## src/rtl/key_pulse_gen_pkg.sv

```systemverilog
`default_nettype none
// ============================================================================
// Module      : key_pulse_gen_pkg
// Description : State encodings and helpers shared by the set-mode key FSMs.
// Revision    : 1.0  initial release
// ============================================================================
package key_pulse_gen_pkg;

  // Binary 3-bit state encoding, shared with the other set-mode FSMs
  typedef enum logic [2:0] {
    ST_IDLE       = 3'd0,
    ST_PRESS_DB   = 3'd1,
    ST_HELD       = 3'd2,
    ST_REPEAT     = 3'd3,
    ST_RELEASE_DB = 3'd4
  } kp_state_e;

  // The debounced level is high from acceptance of a press until the
  // release has been confirmed.
  function automatic logic state_is_pressed(input kp_state_e s);
    return (s == ST_HELD) || (s == ST_REPEAT) || (s == ST_RELEASE_DB);
  endfunction

endpackage
`default_nettype wire

```

## src/rtl/key_pulse_gen_tick_gen.sv

```systemverilog
`default_nettype none
// ============================================================================
// Module      : key_pulse_gen_tick_gen
// Description : Free-running prescaler; one-cycle tick every TICK_DIV clocks.
// Revision    : 1.0  initial release
// ============================================================================
module key_pulse_gen_tick_gen #(
  parameter int TICK_DIV  = 50000,
  parameter int CNT_WIDTH = 16
) (
  input  logic clock,
  input  logic reset,
  output logic tick
);

  localparam logic [CNT_WIDTH-1:0] C_LAST = CNT_WIDTH'(TICK_DIV - 1);
  localparam logic [CNT_WIDTH-1:0] C_ONE  = CNT_WIDTH'(1);

  logic [CNT_WIDTH-1:0] count_q;
  logic [CNT_WIDTH-1:0] count_d;

  // Tick is decoded from the registered count, so it is glitch-free
  assign tick = (count_q == C_LAST);

  // Next count: wrap to zero after the last value of the period
  always_comb begin
    count_d = count_q + C_ONE;
    if (count_q == C_LAST) begin
      count_d = '0;
    end
  end

  // Prescaler register, cleared by reset
  always_ff @(posedge clock) begin
    if (reset) begin
      count_q <= '0;
    end else begin
      count_q <= count_d;
    end
  end

endmodule
`default_nettype wire

```

## src/rtl/key_pulse_gen.sv

```systemverilog
`default_nettype none
// ============================================================================
// Module      : key_pulse_gen
// Description : Debounced push-button to single-clock increment pulses with
//               hold-delayed auto-repeat.
// Revision    : 1.0  initial release
// ============================================================================
module key_pulse_gen
  import key_pulse_gen_pkg::*;
#(
  parameter int TICK_DIV       = 50000,
  parameter int DEBOUNCE_TICKS = 20,
  parameter int HOLD_TICKS     = 800,
  parameter int REPEAT_TICKS   = 200,
  parameter int CNT_WIDTH      = 16
) (
  input  logic clock,
  input  logic reset,
  input  logic key_n,
  output logic pulse,
  output logic pressed
);

  localparam logic [CNT_WIDTH-1:0] C_DEBOUNCE = CNT_WIDTH'(DEBOUNCE_TICKS);
  localparam logic [CNT_WIDTH-1:0] C_HOLD     = CNT_WIDTH'(HOLD_TICKS);
  localparam logic [CNT_WIDTH-1:0] C_REPEAT   = CNT_WIDTH'(REPEAT_TICKS);
  localparam logic [CNT_WIDTH-1:0] C_ONE      = CNT_WIDTH'(1);

  logic                 sync1_q;
  logic                 sync2_q;
  logic                 w_key;
  logic                 w_tick;
  logic [CNT_WIDTH-1:0] w_timer_inc;

  kp_state_e            state_q,   state_d;
  logic [CNT_WIDTH-1:0] timer_q,   timer_d;
  logic                 pulse_q,   pulse_d;
  logic                 pressed_q, pressed_d;

  key_pulse_gen_tick_gen #(
    .TICK_DIV  (TICK_DIV),
    .CNT_WIDTH (CNT_WIDTH)
  ) u_tick_gen (
    .clock (clock),
    .reset (reset),
    .tick  (w_tick)
  );

  // Two-flop synchronizer for the asynchronous pin; idles at released (1)
  always_ff @(posedge clock) begin
    if (reset) begin
      sync1_q <= 1'b1;
      sync2_q <= 1'b1;
    end else begin
      sync1_q <= key_n;
      sync2_q <= sync1_q;
    end
  end

  assign w_key       = ~sync2_q;
  assign w_timer_inc = timer_q + C_ONE;

  // Next-state logic: a key change always takes priority over a tick in
  // the same cycle, so that tick is dropped and no pulse can be issued.
  always_comb begin
    state_d = state_q;
    timer_d = timer_q;
    pulse_d = 1'b0;
    unique case (state_q)
      ST_IDLE: begin
        if (w_key) begin
          state_d = ST_PRESS_DB;
          timer_d = '0;
        end
      end
      ST_PRESS_DB: begin
        if (!w_key) begin
          state_d = ST_IDLE;
          timer_d = '0;
        end else if (w_tick) begin
          if (w_timer_inc == C_DEBOUNCE) begin
            state_d = ST_HELD;
            timer_d = '0;
            pulse_d = 1'b1;
          end else begin
            timer_d = w_timer_inc;
          end
        end
      end
      ST_HELD: begin
        if (!w_key) begin
          state_d = ST_RELEASE_DB;
          timer_d = '0;
        end else if (w_tick) begin
          if (w_timer_inc == C_HOLD) begin
            state_d = ST_REPEAT;
            timer_d = '0;
            pulse_d = 1'b1;
          end else begin
            timer_d = w_timer_inc;
          end
        end
      end
      ST_REPEAT: begin
        if (!w_key) begin
          state_d = ST_RELEASE_DB;
          timer_d = '0;
        end else if (w_tick) begin
          if (w_timer_inc == C_REPEAT) begin
            timer_d = '0;
            pulse_d = 1'b1;
          end else begin
            timer_d = w_timer_inc;
          end
        end
      end
      ST_RELEASE_DB: begin
        // A short return to pressed is a glitch: go back to HELD and
        // restart the hold delay rather than repeating immediately.
        if (w_key) begin
          state_d = ST_HELD;
          timer_d = '0;
        end else if (w_tick) begin
          if (w_timer_inc == C_DEBOUNCE) begin
            state_d = ST_IDLE;
            timer_d = '0;
          end else begin
            timer_d = w_timer_inc;
          end
        end
      end
      default: begin
        state_d = ST_IDLE;
        timer_d = '0;
      end
    endcase
    pressed_d = state_is_pressed(state_d);
  end

  // FSM, timer and registered outputs; reset drops any pending pulse
  always_ff @(posedge clock) begin
    if (reset) begin
      state_q   <= ST_IDLE;
      timer_q   <= '0;
      pulse_q   <= 1'b0;
      pressed_q <= 1'b0;
    end else begin
      state_q   <= state_d;
      timer_q   <= timer_d;
      pulse_q   <= pulse_d;
      pressed_q <= pressed_d;
    end
  end

  assign pulse   = pulse_q;
  assign pressed = pressed_q;

endmodule
`default_nettype wire

```

## config.mk

```make
export PLATFORM = ihp-sg13g2
export DESIGN_NAME = key_pulse_gen
export DESIGN_NICKNAME = d
export VERILOG_FILES = /design/src/rtl/key_pulse_gen_pkg.sv /design/src/rtl/key_pulse_gen_tick_gen.sv /design/src/rtl/key_pulse_gen.sv
export SDC_FILE = /design/constraint.sdc
export NUM_CORES = 1
export LEC_CHECK = 0
export BUFFER_PORTS_ARGS = -buffer_cell sg13g2_buf_2
export CORE_MARGIN = 25
export CORE_UTILIZATION = 33
export CTS_CLUSTER_SIZE = 7
export DETAILED_ROUTE_END_ITERATION = 10
export PLACE_DENSITY_LB_ADDON = 0.3
export SETUP_SLACK_MARGIN = 0.02
export SKIP_CTS_REPAIR_TIMING = 1
export SYNTH_ARGS = -nofsm -noshare
export SYNTH_HDL_FRONTEND = slang
export SYNTH_SLANG_ARGS = --single-unit
```

## constraint.sdc

```tcl
create_clock -name clock -period 1.8 [get_ports clock]
set_clock_uncertainty 0.1 [all_clocks]
set_input_delay 0.36 -clock clock [delete_from_list [all_inputs] [get_ports clock]]
set_output_delay 0.36 -clock clock [all_outputs]
set_load 0.02 [all_outputs]
```

## ihp-sg13g2_excerpts/config.mk

```make
# Some lines of ihp-sg13g2/config.mk
# A value set with ?= is a default, which the design's own settings replace.
export DONT_USE_CELLS += \
sg13g2_lgcp_1 \
sg13g2_sighold \
sg13g2_slgcp_1 \
sg13g2_dfrbp_2
export IO_PLACER_V ?= Metal2
export IO_PLACER_H ?= Metal3
export CORE_MARGIN ?= 17.5
export PLACE_DENSITY ?= 0.65
export MIN_ROUTING_LAYER    ?= Metal2
export MAX_ROUTING_LAYER    ?= Metal5
```

## ihp-sg13g2_excerpts/tech.lef

```lef
# Some lines of ihp-sg13g2/lef/sg13g2_tech.lef
LAYER Metal1
  TYPE ROUTING ;
  DIRECTION HORIZONTAL ;
  PITCH 0.42 ;
  WIDTH 0.16 ;
END Metal1
LAYER Metal2
  TYPE ROUTING ;
  DIRECTION VERTICAL ;
  PITCH 0.48 ;
  WIDTH 0.20 ;
END Metal2
LAYER Metal3
  TYPE ROUTING ;
  DIRECTION HORIZONTAL ;
  PITCH 0.42 ;
  WIDTH 0.20 ;
END Metal3
LAYER Metal4
  TYPE ROUTING ;
  DIRECTION VERTICAL ;
  PITCH 0.48 ;
  WIDTH 0.20 ;
END Metal4
LAYER Metal5
  TYPE ROUTING ;
  DIRECTION HORIZONTAL ;
  PITCH 0.42 ;
  WIDTH 0.20 ;
END Metal5
# Some lines of ihp-sg13g2/lef/sg13g2_stdcell.lef
SITE CoreSite
  CLASS CORE ;
  SIZE 0.48 BY 3.78 ;
END CoreSite
```

## ihp-sg13g2_excerpts/setRC.tcl

```tcl
# Some lines of ihp-sg13g2/setRC.tcl
# kohm/um and pF/um, for estimates until the routed wires are extracted.
set_layer_rc -layer Metal2 -resistance 2.53519E-03 -capacitance 1.69121E-04
set_layer_rc -layer Metal3 -resistance 1.54329E-03 -capacitance 1.82832E-04
set_layer_rc -layer Metal4 -resistance 6.31424E-04 -capacitance 1.66454E-04
set_layer_rc -layer Metal5 -resistance 6.84051E-04 -capacitance 8.57431E-05
set_wire_rc -signal -resistance 2.07259E-03 -capacitance 1.73072E-04
set_wire_rc -clock -resistance 2.48603E-03 -capacitance 1.44812E-04
```

## ihp-sg13g2_excerpts/cells.lib

```liberty
/* Excerpt of the cell library that the flow read, with its values unchanged. Cells: for some kinds
   of gate, the type with the most instances after synthesis (run 1). It also covers part of the
   worst setup path after synthesis (run 1). Delay tables are given for some arcs of that path, cut
   to the rows and columns near its slews and loads. Where several tables fit an arc's edges, the
   slowest sets its delay; tables that set no delay on this path are left out. Further tables are
   examples, with their first few index points only. Everything else is left out. */
/* ihp-sg13g2/lib/sg13g2_stdcell_typ_1p20V_25C.lib */
library (sg13g2_stdcell_typ_1p20V_25C) {
  delay_model : table_lookup;
  capacitive_load_unit (1,pf);
  leakage_power_unit : "1pW";
  time_unit : "1ns";
  voltage_unit : "1V";
  nom_temperature : 25;
  nom_voltage : 1.2;
  operating_conditions (sg13g2_stdcell_typ_1p20V_25C) {
    process : 1;
    temperature : 25;
    voltage : 1.2;
  }
  lu_table_template (TIMING_DELAY_7x7ds1) {
    variable_1 : input_net_transition;
    variable_2 : total_output_net_capacitance;
  }
  power_lut_template (passive_POWER_7x1ds1) {
    variable_1 : input_transition_time;
  }
  cell (sg13g2_a21o_1) {
    area : 12.7008;
    pin (X) {
      direction : "output";
      function : "((A1*A2)+B1)";
      timing () {
        related_pin : "A2";
        timing_sense : positive_unate;
        timing_type : combinational;
        when : "!B1";
        cell_fall (TIMING_DELAY_7x7ds1) {
          index_1 ("0.0186, 0.0966, 0.174");
          index_2 ("0.001, 0.0234, 0.039");
          values ( \
            "0.100553, 0.165033, 0.201213", \
            "0.131804, 0.196942, 0.23306", \
            "0.153553, 0.220067, 0.256482" \
          );
        }
      }
    }
    pin (A1) {
      direction : "input";
      capacitance : 0.00271758;
    }
    pin (A2) {
      direction : "input";
      capacitance : 0.00280734;
    }
    pin (B1) {
      direction : "input";
      capacitance : 0.00263163;
    }
  }
  cell (sg13g2_a21oi_1) {
    area : 9.072;
    cell_leakage_power : 114.477;
    pin (Y) {
      direction : "output";
      function : "!((A1*A2)+B1)";
    }
    pin (A1) {
      direction : "input";
      capacitance : 0.00301392;
    }
    pin (A2) {
      direction : "input";
      capacitance : 0.00304949;
    }
    pin (B1) {
      direction : "input";
      capacitance : 0.00287829;
    }
  }
  cell (sg13g2_buf_2) {
    area : 9.072;
    pin (X) {
      direction : "output";
      function : "A";
      timing () {
        related_pin : "A";
        timing_sense : positive_unate;
        timing_type : combinational;
        cell_fall (TIMING_DELAY_7x7ds1) {
          index_1 ("0.0186, 0.0966");
          index_2 ("0.001, 0.0468, 0.078");
          values ( \
            "0.0610477, 0.122568, 0.157706", \
            "0.0973287, 0.160149, 0.195372" \
          );
        }
      }
    }
    pin (A) {
      direction : "input";
      capacitance : 0.00261926;
    }
  }
  cell (sg13g2_dfrbpq_1) {
    area : 48.9888;
    cell_leakage_power : 510.516;
    pin (Q) {
      direction : "output";
      function : "IQ";
      timing () {
        related_pin : "CLK";
        timing_sense : non_unate;
        timing_type : rising_edge;
        cell_rise (TIMING_DELAY_7x7ds1) {
          index_1 ("0.0186, 0.0966, 0.174");
          index_2 ("0.001, 0.0234, 0.039");
          values ( \
            "0.156312, 0.221556, 0.264872", \
            "0.193883, 0.259702, 0.303134", \
            "0.219552, 0.28525, 0.328671" \
          );
        }
      }
    }
    pin (CLK) {
      direction : "input";
      capacitance : 0.00276968;
      internal_power () {
        rise_power (passive_POWER_7x1ds1) {
          index_1 ("0.0186, 0.0966");
          values ( \
            "0.0110468, 0.0106605" \
          );
        }
      }
    }
    pin (D) {
      direction : "input";
      capacitance : 0.00141962;
    }
    pin (RESET_B) {
      direction : "input";
      capacitance : 0.00508666;
    }
    ff (IQ,IQN) {
      clear : "RESET_B'";
      clocked_on : "CLK";
      next_state : "D";
    }
  }
  cell (sg13g2_nand2_1) {
    area : 7.2576;
    cell_leakage_power : 81.2456;
    pin (Y) {
      direction : "output";
      function : "!(A*B)";
    }
    pin (A) {
      direction : "input";
      capacitance : 0.00288593;
    }
    pin (B) {
      direction : "input";
      capacitance : 0.00297812;
    }
  }
  cell (sg13g2_nand4_1) {
    area : 10.8864;
    pin (Y) {
      direction : "output";
      function : "!(A*B*C*D)";
      timing () {
        related_pin : "B";
        timing_sense : negative_unate;
        timing_type : combinational;
        cell_fall (TIMING_DELAY_7x7ds1) {
          index_1 ("0.0186, 0.0966");
          index_2 ("0.001, 0.0234");
          values ( \
            "0.0712232, 0.249198", \
            "0.0971045, 0.281225" \
          );
        }
      }
    }
    pin (A) {
      direction : "input";
      capacitance : 0.00287103;
    }
    pin (B) {
      direction : "input";
      capacitance : 0.00301034;
    }
    pin (C) {
      direction : "input";
      capacitance : 0.00302907;
    }
    pin (D) {
      direction : "input";
      capacitance : 0.00299934;
    }
  }
  cell (sg13g2_nor2_1) {
    area : 7.2576;
    cell_leakage_power : 82.9235;
    pin (Y) {
      direction : "output";
      function : "!(A+B)";
    }
    pin (A) {
      direction : "input";
      capacitance : 0.00304068;
    }
    pin (B) {
      direction : "input";
      capacitance : 0.00291906;
    }
  }
  cell (sg13g2_nor4_2) {
    area : 21.7728;
    pin (Y) {
      direction : "output";
      function : "!(A+B+C+D)";
      timing () {
        related_pin : "C";
        timing_sense : negative_unate;
        timing_type : combinational;
        cell_rise (TIMING_DELAY_7x7ds1) {
          index_1 ("0.0186, 0.0966, 0.174");
          index_2 ("0.001, 0.0468");
          values ( \
            "0.0914896, 0.366506", \
            "0.115165, 0.392629", \
            "0.13108, 0.416917" \
          );
        }
      }
    }
    pin (A) {
      direction : "input";
      capacitance : 0.00575888;
    }
    pin (B) {
      direction : "input";
      capacitance : 0.00571716;
    }
    pin (C) {
      direction : "input";
      capacitance : 0.00567206;
    }
    pin (D) {
      direction : "input";
      capacitance : 0.00553397;
    }
  }
  cell (sg13g2_o21ai_1) {
    area : 9.072;
    cell_leakage_power : 126.64;
    pin (Y) {
      direction : "output";
      function : "!((A1+A2)*B1)";
      timing () {
        related_pin : "A1";
        timing_sense : negative_unate;
        timing_type : combinational;
        cell_rise (TIMING_DELAY_7x7ds1) {
          index_1 ("0.0186, 0.0966");
          index_2 ("0.001, 0.0234");
          values ( \
            "0.0668415, 0.223627", \
            "0.0953483, 0.256032" \
          );
        }
      }
    }
    pin (A1) {
      direction : "input";
      capacitance : 0.00337155;
    }
    pin (A2) {
      direction : "input";
      capacitance : 0.0033406;
    }
    pin (B1) {
      direction : "input";
      capacitance : 0.00320963;
    }
  }
}
```

Cells and area after synthesis (run 1), for the excerpt's cell types

Cells by type:

| library cell                  | number | area of all instances (sq um) |
|---|---|---|
| dfrbpq_1                      | 39     | 1910.6 |
| nor2_1                        | 38     | 275.8 |
| a21oi_1                       | 22     | 199.6 |
| nand2_1                       | 20     | 145.2 |
| nand4_1                       | 19     | 206.8 |
| o21ai_1                       | 12     | 108.9 |
| a21o_1                        | 8      | 101.6 |
| nor4_2                        | 2      | 43.5 |
| buf_2                         | 2      | 18.1 |
| types not in the excerpt (21) | 124    | 1309.9 |
| total                         | 286    | 4320.0 |

Slew, load and delay along the worst setup path after synthesis (run 1)

Ideal clock, no wire load.

Path type: flip-flop to flip-flop
Launch clock arrival: 0.0000 ns

Arc by arc:

| library cell | pins     | edges        | input transition (ns) | output load (pF) | cell delay (ns) | arrival at the output (ns) |
|---|---|---|---|---|---|---|
| dfrbpq_1     | CLK -> Q | rise -> rise | 0.0000                | 0.0170           | 0.1937          | 0.1937 |
| nand4_1      | B -> Y   | rise -> fall | 0.0784                | 0.0116           | 0.1780          | 0.3717 |
| nor4_2       | C -> Y   | fall -> rise | 0.1676                | 0.0168           | 0.2283          | 0.6000 |
| nand3_1      | B -> Y   | rise -> fall | 0.2110                | 0.0059           | 0.1383          | 0.7383 |
| a21o_1       | A2 -> X  | fall -> fall | 0.0958                | 0.0026           | 0.1361          | 0.8743 |
| buf_2        | A -> X   | fall -> fall | 0.0270                | 0.0151           | 0.0840          | 0.9583 |
| buf_2        | A -> X   | fall -> fall | 0.0364                | 0.0303           | 0.1089          | 1.0672 |
| o21ai_1      | A1 -> Y  | fall -> rise | 0.0584                | 0.0030           | 0.0955          | 1.1627 |
| a21oi_1      | A1 -> Y  | rise -> fall | 0.0736                | 0.0014           | 0.0620          | 1.2247 |

Data arrival time: 1.2247 ns
Data required time: 1.5739 ns
Path slack: 0.3492 ns

==> summary.txt, run 1 <==
Routing
  – Metal4 Routed Length: 236 um
  – Detailed Route WL: 7.18 mm
  – Drt initial violations: 132
  – # DRC: 0
  – Routed vias: 2116
  – Metal2 WL: 3.70 mm
  – Wirelength per Cell: 20.4 um
  – DRT antenna net count: 0
  – Vias per cell: 6.01
  – Metal3 WL post-DR: 3.24 mm
  – Number of iterations in the first detailed-routing pass: 4
  – Max layer used: Metal4

Final layout
  – Layout area overhead: 13.5%
  – Final layout net count: 356
  – Antenna fix cells: 0
  – Final instance area: 4900 um^2
  – Number of fill cells: 788
  – Most frequent cells in the layout: 39 x dfrbpq_1, 39 x tiehi, 38 x nor2_1, 22 x a21oi_1, 20 x nand2_1
  – Register area: 1910 um^2
  – Share of layout cells above drive strength 1: 0.0682
  – Non-Filler Instances: 352
  – Multi-input logic area: 2300 um^2

Synth
  – Yosys cell types: 30
  – Yosys top cell area share: 0.442
  – Sequential fraction of the synthesis area: 0.442
  – Netlist Area Pre-Place: 4320 um^2
  – Mapped Cells: 286
  – Leading area contributor after synthesis: dfrbpq_1
  – Syn Area/Cell: 15.1 um^2
  – Synthesized flop and latch total: 39
  – Top post-synthesis cells by area: dfrbpq_1 44%, nor2_1 6.4%, nand4_1 4.8%
  – Synth warn: 1

Setup path
  – Critical path class: flip-flop to flip-flop
  – Worst Path Arrival: 1.62 ns
  – CP Launch Type: flip-flop
  – CP Capture Type: flip-flop
  – Worst Path Max Fanout: 7
  – CP required: 1.80 ns

Floorplanning
  – Row cnt: 29
  – Die area: 27000 um^2
  – Die Height: 164 um
  – Well tap count: 0
  – Core outline area: 12500 um^2
  – Initial Utilization: 0.346
  – IO Count: 5
  – Die Width: 164 um

STA
  – Pins over their fanout limit: 0
  – RSZ-0062 raised after global routing: true
  – Least-Margin Pin Slew: 0.366 ns
  – Achievable Freq: 0.617 GHz
  – Post-layout min period: 1.62 ns
  – Slew headroom: 0.854
  – Slew Limit Fails: 0
  – Final worst-path cycle share: 0.900
  – Setup-failing EPs final: 0
  – Hold Fails Final Rpt: 0

Clock network
  – Clock sink count: 39
  – Clock buffer depth: 2
  – Skew-Pair Late Insertion Delay: 0.23 ns
  – TritonCTS Buffers: 9
  – Clk slew on worst S/H paths: 0.05 ns
  – CTS tree: done
  – CTS root buf: buf_4
  – H-tree Lvls: 3

Placement
  – Detail Placement HPWL: 5.40 mm
  – Placed instance area: 4680 um^2
  – RD Place Congestion: 0.480
  – # port buffers: 4
  – Placed Cells: 335

Pwr
  – Clock power frac: 0.238
  – Pwr Total: 1.60 mW
  – Internal power: 1.37 mW
  – Peak VDD IR: 3810 uV
  – Net load switching power: 229 uW
  – Pleak: 486 nW
  – Switch share: 0.143
  – Seq pwr share: 0.737
  – Combinational fraction of design power: 0.025
  – Pwr/cell area: 326 nW/um^2

Global routing
  – Vias in the first global route: 2106
  – Overall routing resource usage: 0.0393
  – Initial antenna violation count: 0
  – Largest net degree at the start of global routing: 9
  – Remaining Overflow, GRT: 0
  – Global-route wire length before repair: 12.3 mm

Flow run
  – Max Cap Viol: 0

Min path
  – Hold Path Class: flip-flop to flip-flop

Status
  – Outcome: finished clean
layout make-up:
type / instances / share of cell area
repair buffers: 27 / 0.0444
tie cells: 39 / 0.0577
flip-flops and latches: 39 / 0.390
clock buffers: 9 / 0.0266
inverters: 11 / 0.0122
clock inverters: 1 / 0.00111
multi-input cells: 226 / 0.468
worst max-delay path, stage by stage (launching register included):
cell,delay [ns]
dfrbpq_1,0.27
nand4_1,0.25
or2_1,0.23
a21o_1,0.19
and4_1,0.15
a221oi_1,0.19
o21ai_1,0.10
worst paths after layout:
check	from	to	slack [ns]	depth (start not counted)
max	timer_q[1]$_SDFFE_PP0P_	pressed$_SDFF_PP0_	0.18	6
min	sync1_q$_SDFF_PP1_	sync2_q$_SDFF_PP1_	0.18	1
max reg2reg	timer_q[1]$_SDFFE_PP0P_	pressed$_SDFF_PP0_	0.18	6
min reg2reg	sync1_q$_SDFF_PP1_	sync2_q$_SDFF_PP1_	0.18	1
metal layers:
metal,up-vias,global-route usage
Metal1,1152,-
Metal2,920,0.0942
Metal3,44,0.0660
Metal4,0,0
Metal5,-,0
synthesized netlist by cell type, drive strengths merged:
cell type  count
and3           3
o21ai         12
xnor2          9
or4            2
nand3         15
nand4         19
xor2           7
a21oi         22
nand3b         5
or2            9
a21o           8
dfrbpq        39
a22oi          2
or3            6
inv           11
and4           5
buf            9
nor4          11
tiehi          1
nand2         20
mux2           2
nor2          39
a221oi         4
nand2b        10
and2           5
nor3          11
per-stage QoR:
| stage | setup TNS (ns) | hold WS (ns) | worst slack [ns] | utilization |
|---|---|---|---|---|
| after detailed placement | 0 | 0.176 | 0.102 | 0.375 |
| after global placement | 0 | 0.170 | 0.151 | 0.375 |
| final | 0 | 0.181 | 0.180 | 0.393 |
| after floorplan | 0 | 0.166 | 0.349 | - |
| after global routing | -0.0262 | 0.177 | -0.0132 | 0.393 |
| after CTS | 0 | 0.182 | 0.0832 | 0.386 |
kinds of logic (layout without fill, tap and decap cells):
kind of cell	count (synthesis)	in the layout	share of synthesized area
simple gates	160	160	0.351
compound gates	48	48	0.113
flops	39	39	0.442
buf+inv	20	48	0.0298
xor+xnor	16	16	0.0538
mux	2	2	0.00840
other cells	1	39	0.00168
flip-flops by register name, summed over array words and instances, names as in the netlist:
signal              flops
pressed                 1
pulse                   1
state_q                 3
sync1_q                 1
sync2_q                 1
timer_q                16
u_tick_gen.count_q     16
power by group through the flow:
stage / clock network [mW] / logic, mW / registers, mW
CTS: 0.402 / 0.0390 / 1.18
global placement: 0 / 0.0389 / 1.19
finish: 0.381 / 0.0396 / 1.18
floorplan: 0 / 0.0300 / 1.19
global route: 0.438 / 0.0469 / 1.18
detailed placement: 0 / 0.0389 / 1.19
Note: power is estimated with default switching activity, not from simulation.
==> run 2, diff against run 1 <==
--- a/config.mk
+++ b/config.mk
@@ -10,7 +10,7 @@
 export CORE_UTILIZATION = 33
 export CTS_CLUSTER_SIZE = 7
 export DETAILED_ROUTE_END_ITERATION = 10
-export PLACE_DENSITY_LB_ADDON = 0.3
+export PLACE_DENSITY_LB_ADDON = 0.15
 export SETUP_SLACK_MARGIN = 0.02
 export SKIP_CTS_REPAIR_TIMING = 1
 export SYNTH_ARGS = -nofsm -noshare
==> run 2 against run 1 <==
Cell count shrank 0.85%. Clock-buffer cell count is the same. Die area is the same. Hold slack gained 0.0018 ns. Clock power grew 1%. Via count grew 3.1%. Utilization shrank 0.36 points. Power grew 0.38%. Global-route usage grew 0.29 points. Register-to-register slack gained 0.02 ns. Largest power group unchanged.
==> summary.txt, run 2 (same netlist as run 1, synthesis figures left out) <==
Status
  – Outcome: finished clean (unchanged)

Setup path
  – CP required: 1.82 ns (was 1.80 ns)
  – CP Capture Type: flip-flop (unchanged)
  – Depth of the most critical reg-to-reg path: 7 (was 6)
  – Worst R2R Start: timer_q[4]$_SDFFE_PP0P_ (was timer_q[1]$_SDFFE_PP0P_)
  – Worst Path Arrival: 1.61 ns (was 1.62 ns)
  – Worst Setup SP: timer_q[4]$_SDFFE_PP0P_ (was timer_q[1]$_SDFFE_PP0P_)
  – Crit path to: timer_q[6]$_SDFFE_PP0P_ (was pressed$_SDFF_PP0_)
  – R2r setup slk: 0.20 ns (was 0.18 ns)
  – Worst Path Max Fanout: 5 (was 7)
  – Critical path class: flip-flop to flip-flop (unchanged)
  – Worst flop-to-flop path endpoint: timer_q[6]$_SDFFE_PP0P_ (was pressed$_SDFF_PP0_)
  – CP Launch Type: flip-flop (unchanged)

Routing
  – Metal3 WL post-DR: 3.47 mm (was 3.24 mm)
  – Number of iterations in the first detailed-routing pass: 4 (unchanged)
  – # DRC: 0 (unchanged)
  – Detailed Route WL: 7.63 mm (was 7.18 mm)
  – Drt initial violations: 126 (was 132)
  – Routed vias: 2181 (was 2116)
  – Metal2 WL: 4.04 mm (was 3.70 mm)
  – Vias per cell: 6.25 (was 6.01)
  – Wirelength per Cell: 21.9 um (was 20.4 um)
  – Metal4 Routed Length: 117 um (was 236 um)
  – DRT antenna net count: 0 (unchanged)

STA
  – Pins over their fanout limit: 0 (unchanged)
  – Final worst slack: 0.202 ns (was 0.180 ns)
  – Achievable Freq: 0.626 GHz (was 0.617 GHz)
  – Post-layout min period: 1.60 ns (was 1.62 ns)
  – RSZ-0062 raised after global routing: false (was true)
  – Final worst-path cycle share: 0.888 (was 0.900)
  – Slew headroom: 0.870 (was 0.854)
  – Least-Margin Pin Slew: 0.325 ns (was 0.366 ns)
  – Setup-failing EPs final: 0 (unchanged)
  – Slew Limit Fails: 0 (unchanged)
  – Sum Neg Setup Slack: 0 ns (unchanged)
  – Hold Fails Final Rpt: 0 (unchanged)

Global routing
  – Global-route wire length before repair: 12.8 mm (was 12.3 mm)
  – Gr busiest metal: Metal2 (unchanged)
  – Grt Metal2 use: 0.105 (was 0.0942)
  – Remaining Overflow, GRT: 0 (unchanged)
  – Global Route Metal4 Usage: 0 (unchanged)
  – GRT Metal3 Usage: 0.0677 (was 0.0660)
  – Overall routing resource usage: 0.0422 (was 0.0393)
  – Vias in the first global route: 2200 (was 2106)
  – Initial antenna violation count: 0 (unchanged)
  – Largest net degree at the start of global routing: 9 (unchanged)

Clock network
  – CTS root buf: buf_4 (unchanged)
  – H-tree Lvls: 3 (unchanged)
  – Clock buffer depth: 2 (unchanged)
  – Skew-Pair Late Insertion Delay: 0.24 ns (was 0.23 ns)
  – CTS tree: done (unchanged)
  – TritonCTS Buffers: 9 (unchanged)
  – Clock sink count: 39 (unchanged)
  – Clk slew on worst S/H paths: 0.04 ns (was 0.05 ns)

Final layout
  – Most frequent cells in the layout: 39 x dfrbpq_1, 39 x tiehi, 38 x nor2_1, 22 x a21oi_1, 20 x nand2_1 (unchanged)
  – Final layout net count: 353 (was 356)
  – Top flop regs: timer_q: 16 flops, u_tick_gen.count_q: 16 flops, state_q: 3 flops (unchanged)
  – Layout area overhead: 12.4% (was 13.5%)
  – Share of layout cells above drive strength 1: 0.0602 (was 0.0682)
  – Post-layout util: 0.389 (was 0.393)
  – Antenna fix cells: 0 (unchanged)

Placement
  – # port buffers: 4 (unchanged)
  – Pre-CTS worst setup slack: 0.105 ns (was 0.102 ns)
  – RD Place Congestion: 0.480 (about the same)
  – Detail Placement HPWL: 5.72 mm (was 5.40 mm)

Floorplanning
  – Die Height: 164 um (unchanged)
  – Die Width: 164 um (unchanged)
  – Row cnt: 29 (unchanged)
  – Well tap count: 0 (unchanged)
  – Core outline area: 12500 um^2 (unchanged)
  – Initial Utilization: 0.346 (unchanged)
  – Die area: 27000 um^2 (unchanged)
  – IO Count: 5 (unchanged)

Pwr
  – Pwr Total: 1.61 mW (was 1.60 mW)
  – Pwr/cell area: 331 nW/um^2 (was 326 nW/um^2)
  – Pleak: 485 nW (was 486 nW)
  – Peak VDD IR: 2060 uV (was 3810 uV)

Flow run
  – Max Cap Viol: 0 (unchanged)

Min path
  – Hold Path Class: input port to flip-flop (was flip-flop to flip-flop)
## run 2: worst max-delay path, stage by stage, from the launching register on
cell      delay, ns
dfrbpq_1       0.23
nand4_1        0.22
nor4_1         0.25
a21o_1         0.20
nand4_1        0.20
buf_1          0.15
nand4_1        0.06
nand3_1        0.07
## run 2: metrics by stage
step / hold WS, ns / cell area [um^2] / instances
after floorplan: 0.166 / 4600 / 324
after global placement: 0.169 / 4700 / 337
after detailed placement: 0.171 / 4700 / 337
after CTS: 0.172 / 4830 / 347
after global routing: 0.153 / 4860 / 349
final: 0.182 / 4860 / 349
## run 2: metal layers
metal | share of wire | up-vias
Metal5 | 0 | -
Metal4 | 0.015 | 0
Metal3 | 0.46 | 36
Metal2 | 0.53 | 1003
Metal1 | - | 1142
## run 2: cell type report
class / instances / area, um^2
fill: 813 / 7610
multi-input combinational: 226 / 2270
sequential: 39 / 1910
tie: 39 / 283
timing repair buffer: 24 / 194
clock buffer: 9 / 131
inverter: 11 / 59.9
clock inverter: 1 / 5.44
## run 2: report_power, final
group          internal [mW]  switching, mW
logic                 0.0111         0.0298
registers               1.17        0.00530
clock network          0.185          0.200
## run 2: how the worst min path moves through the flow
stage / end / cells after the start / slack, ns / startpoint
after floorplan: sync2_q$_SDFF_PP1_ / 1 / 0.17 / sync1_q$_SDFF_PP1_
after global placement: sync2_q$_SDFF_PP1_ / 1 / 0.17 / sync1_q$_SDFF_PP1_
after detailed placement: sync2_q$_SDFF_PP1_ / 1 / 0.17 / sync1_q$_SDFF_PP1_
after CTS: sync1_q$_SDFF_PP1_ / 2 / 0.17 / key_n
after global routing: sync1_q$_SDFF_PP1_ / 2 / 0.15 / key_n
final: sync1_q$_SDFF_PP1_ / 2 / 0.18 / key_n
==> run 3, diff against run 2 <==
--- a/config.mk
+++ b/config.mk
@@ -6,6 +6,8 @@
 export NUM_CORES = 1
 export LEC_CHECK = 0
 export BUFFER_PORTS_ARGS = -buffer_cell sg13g2_buf_2
+export CELL_PAD_IN_SITES_DETAIL_PLACEMENT = 1
+export CELL_PAD_IN_SITES_GLOBAL_PLACEMENT = 2
 export CORE_MARGIN = 25
 export CORE_UTILIZATION = 33
 export CTS_CLUSTER_SIZE = 7
==> constraint.sdc (replaced) <==
create_clock -name clock -period 1.6 [get_ports clock]
set_clock_uncertainty 0.1 [all_clocks]
set_input_delay 0.32 -clock clock [delete_from_list [all_inputs] [get_ports clock]]
set_output_delay 0.32 -clock clock [all_outputs]
set_load 0.02 [all_outputs]
==> run 3 against run 2 <==
Setup slack got worse by 0.11 ns. Non-clock buffer count increased by 36. Global-route usage rose by 0.48 points.
==> summary.txt, run 3 (same netlist as run 1, synthesis figures left out) <==
Min path
  – Worst Hold Path Cells: 2 (unchanged)
  – Hold EP: sync1_q$_SDFF_PP1_ (unchanged)
  – Hold_sp: key_n (unchanged)
  – Hold Path Class: input port to flip-flop (unchanged)

Setup path
  – Critical path class: flip-flop to flip-flop (unchanged)
  – Slowest stage cell, crit path: dfrbpq_1 (was nor4_1)
  – Worst flop-to-flop path endpoint: timer_q[1]$_SDFFE_PP0P_ (was timer_q[6]$_SDFFE_PP0P_)
  – Crit-path cells: nand2b_1 -> nor4_2 -> buf_2 -> nand3_1 -> a21o_2 -> buf_1 -> o21ai_1 -> a21oi_1 (was nand4_1 -> nor4_1 -> a21o_1 -> nand4_1 -> buf_1 -> nand4_1 -> nand3_1)
  – CP Launch Type: flip-flop (unchanged)
  – CP Capture Type: flip-flop (unchanged)
  – Worst Path Arrival: 1.52 ns (was 1.61 ns)
  – Top delay family on crit path: simple AND/OR/NAND/NOR gates (unchanged)
  – CP required: 1.61 ns (was 1.82 ns)
  – Worst R2R Start: u_tick_gen.count_q[11]$_SDFF_PP0_ (was timer_q[4]$_SDFFE_PP0P_)
  – Worst Path Max Fanout: 5 (unchanged)
  – CP peak stage delay: 0.22 ns (was 0.25 ns)
  – R2r setup slk: 0.09 ns (was 0.20 ns)
  – CP bufs+invs: 2 (was 1)
  – Depth of the most critical reg-to-reg path: 8 (was 7)

Global routing
  – Initial antenna violation count: 0 (unchanged)
  – Vias in the first global route: 2399 (was 2200)
  – Remaining Overflow, GRT: 0 (unchanged)
  – Overall routing resource usage: 0.0470 (was 0.0422)
  – Largest net degree at the start of global routing: 9 (unchanged)
  – Global-route wire length before repair: 14.3 mm (was 12.8 mm)

STA
  – Least-Margin Pin Slew: 0.229 ns (was 0.325 ns)
  – Setup-failing EPs final: 0 (unchanged)
  – Final worst-path cycle share: 0.944 (was 0.888)
  – Hold Fails Final Rpt: 0 (unchanged)
  – Achievable Freq: 0.662 GHz (was 0.626 GHz)
  – Hold_ws: 0.156 ns (was 0.182 ns)
  – Pins over their fanout limit: 0 (unchanged)
  – Slew headroom: 0.909 (was 0.870)
  – Slew Limit Fails: 0 (unchanged)
  – RSZ-0062 raised after global routing: true (was false)
  – Post-layout min period: 1.51 ns (was 1.60 ns)

Floorplanning
  – Core outline area: 12500 um^2 (unchanged)
  – Initial Utilization: 0.346 (unchanged)
  – Die Height: 164 um (unchanged)
  – Well tap count: 0 (unchanged)
  – Row cnt: 29 (unchanged)
  – Die area: 27000 um^2 (unchanged)
  – IO Count: 5 (unchanged)
  – Die Width: 164 um (unchanged)

Flow run
  – Max Cap Viol: 0 (unchanged)

Final layout
  – Most frequent cells in the layout: 45 x buf_1, 39 x tiehi, 38 x nor2_1, 37 x dfrbpq_1, 22 x a21oi_1 (was 39 x dfrbpq_1, 39 x tiehi, 38 x nor2_1, 22 x a21oi_1, 20 x nand2_1)
  – Share of layout cells above drive strength 1: 0.0935 (was 0.0602)
  – Layout area overhead: 20.7% (was 12.4%)
  – Top flop regs: timer_q: 16 flops, u_tick_gen.count_q: 16 flops, state_q: 3 flops (unchanged)
  – Final layout net count: 389 (was 353)
  – Antenna fix cells: 0 (unchanged)
  – Commonest non-fill, non-tap cell in the layout: buf_1
  – Post-layout util: 0.418 (was 0.389)

Clock network
  – CTS tree: done (unchanged)
  – TritonCTS Buffers: 9 (unchanged)
  – CTS root buf: buf_4 (unchanged)
  – H-tree Lvls: 3 (unchanged)
  – Clk slew on worst S/H paths: 0.04 ns (about the same)
  – Skew-Pair Late Insertion Delay: 0.23 ns (was 0.24 ns)
  – Clock sink count: 39 (unchanged)
  – Clock buffer depth: 2 (unchanged)

Placement
  – Detail Placement HPWL: 6.59 mm (was 5.72 mm)
  – RD Place Congestion: 0.476 (was 0.480)
  – # port buffers: 4 (unchanged)

Routing
  – Number of iterations in the first detailed-routing pass: 4 (unchanged)
  – Routed vias: 2279 (was 2181)
  – Wirelength per Cell: 22.5 um (was 21.9 um)
  – DRT antenna net count: 0 (unchanged)
  – Drt initial violations: 83 (was 126)
  – Detailed Route WL: 8.68 mm (was 7.63 mm)
  – # DRC: 0 (unchanged)
  – Vias per cell: 5.92 (was 6.25)

Pwr
  – Peak VDD IR: 3830 uV (was 2060 uV)
  – Pwr/cell area: 349 nW/um^2 (was 331 nW/um^2)
  – Pleak: 431 nW (was 485 nW)

Status
  – Outcome: finished clean (unchanged)
run 3: cell types whose count changed in the layout (fill, tap and decap cells not counted), sizes merged:
cell and delta:
buf +36
run 3: where the power goes:
group	internal, mW	switching [mW]
Combinational	0.0182	0.0384
Sequential	1.32	0.00318
Clock	0.208	0.231
run 3: final cells by class:
class / count / area (um^2)
Clock buffer: 9 / 131
Tie cell: 39 / 283
Inverter: 11 / 59.9
Fill cell: 919 / 7250
Timing Repair Buffer: 60 / 508
Multi-Input combinational cell: 226 / 2320
Clock inverter: 1 / 5.44
Sequential cell: 39 / 1910
run 3: stage by stage:
step / setup WS (ns) / TNS, ns / total power, mW / cells / cell area (um^2)
CTS: -0.0725 / -0.356 / 1.85 / 370 / 5020
detailed placement: -0.0577 / -0.254 / 1.40 / 360 / 4880
global route: -0.0142 / -0.0190 / 1.91 / 385 / 5220
global placement: 0.0135 / 0 / 1.39 / 360 / 4880
finish: 0.0900 / 0 / 1.82 / 385 / 5220
floorplan: 0.149 / 0 / 1.38 / 324 / 4600
run 3: layer usage:
metal / wire, um / GRT usage
Metal2: 4640 / 0.117
Metal3: 3940 / 0.0756
Metal4: 85 / 0
Metal5: 4 / 0
run 3: worst max path at each step:
stage	start	end	slack [ns]	depth (start not counted)
2_1_floorplan	u_tick_gen.count_q[1]$_SDFF_PP0_	timer_q[13]$_SDFFE_PP0P_	0.15	8
3_3_place_gp	u_tick_gen.count_q[3]$_SDFF_PP0_	timer_q[10]$_SDFFE_PP0P_	0.01	7
3_5_place_dp	u_tick_gen.count_q[3]$_SDFF_PP0_	timer_q[12]$_SDFFE_PP0P_	-0.06	7
4_1_cts	u_tick_gen.count_q[3]$_SDFF_PP0_	timer_q[12]$_SDFFE_PP0P_	-0.07	7
5_1_grt	u_tick_gen.count_q[11]$_SDFF_PP0_	timer_q[1]$_SDFFE_PP0P_	-0.01	8
6_report	u_tick_gen.count_q[11]$_SDFF_PP0_	timer_q[1]$_SDFFE_PP0P_	0.09	8
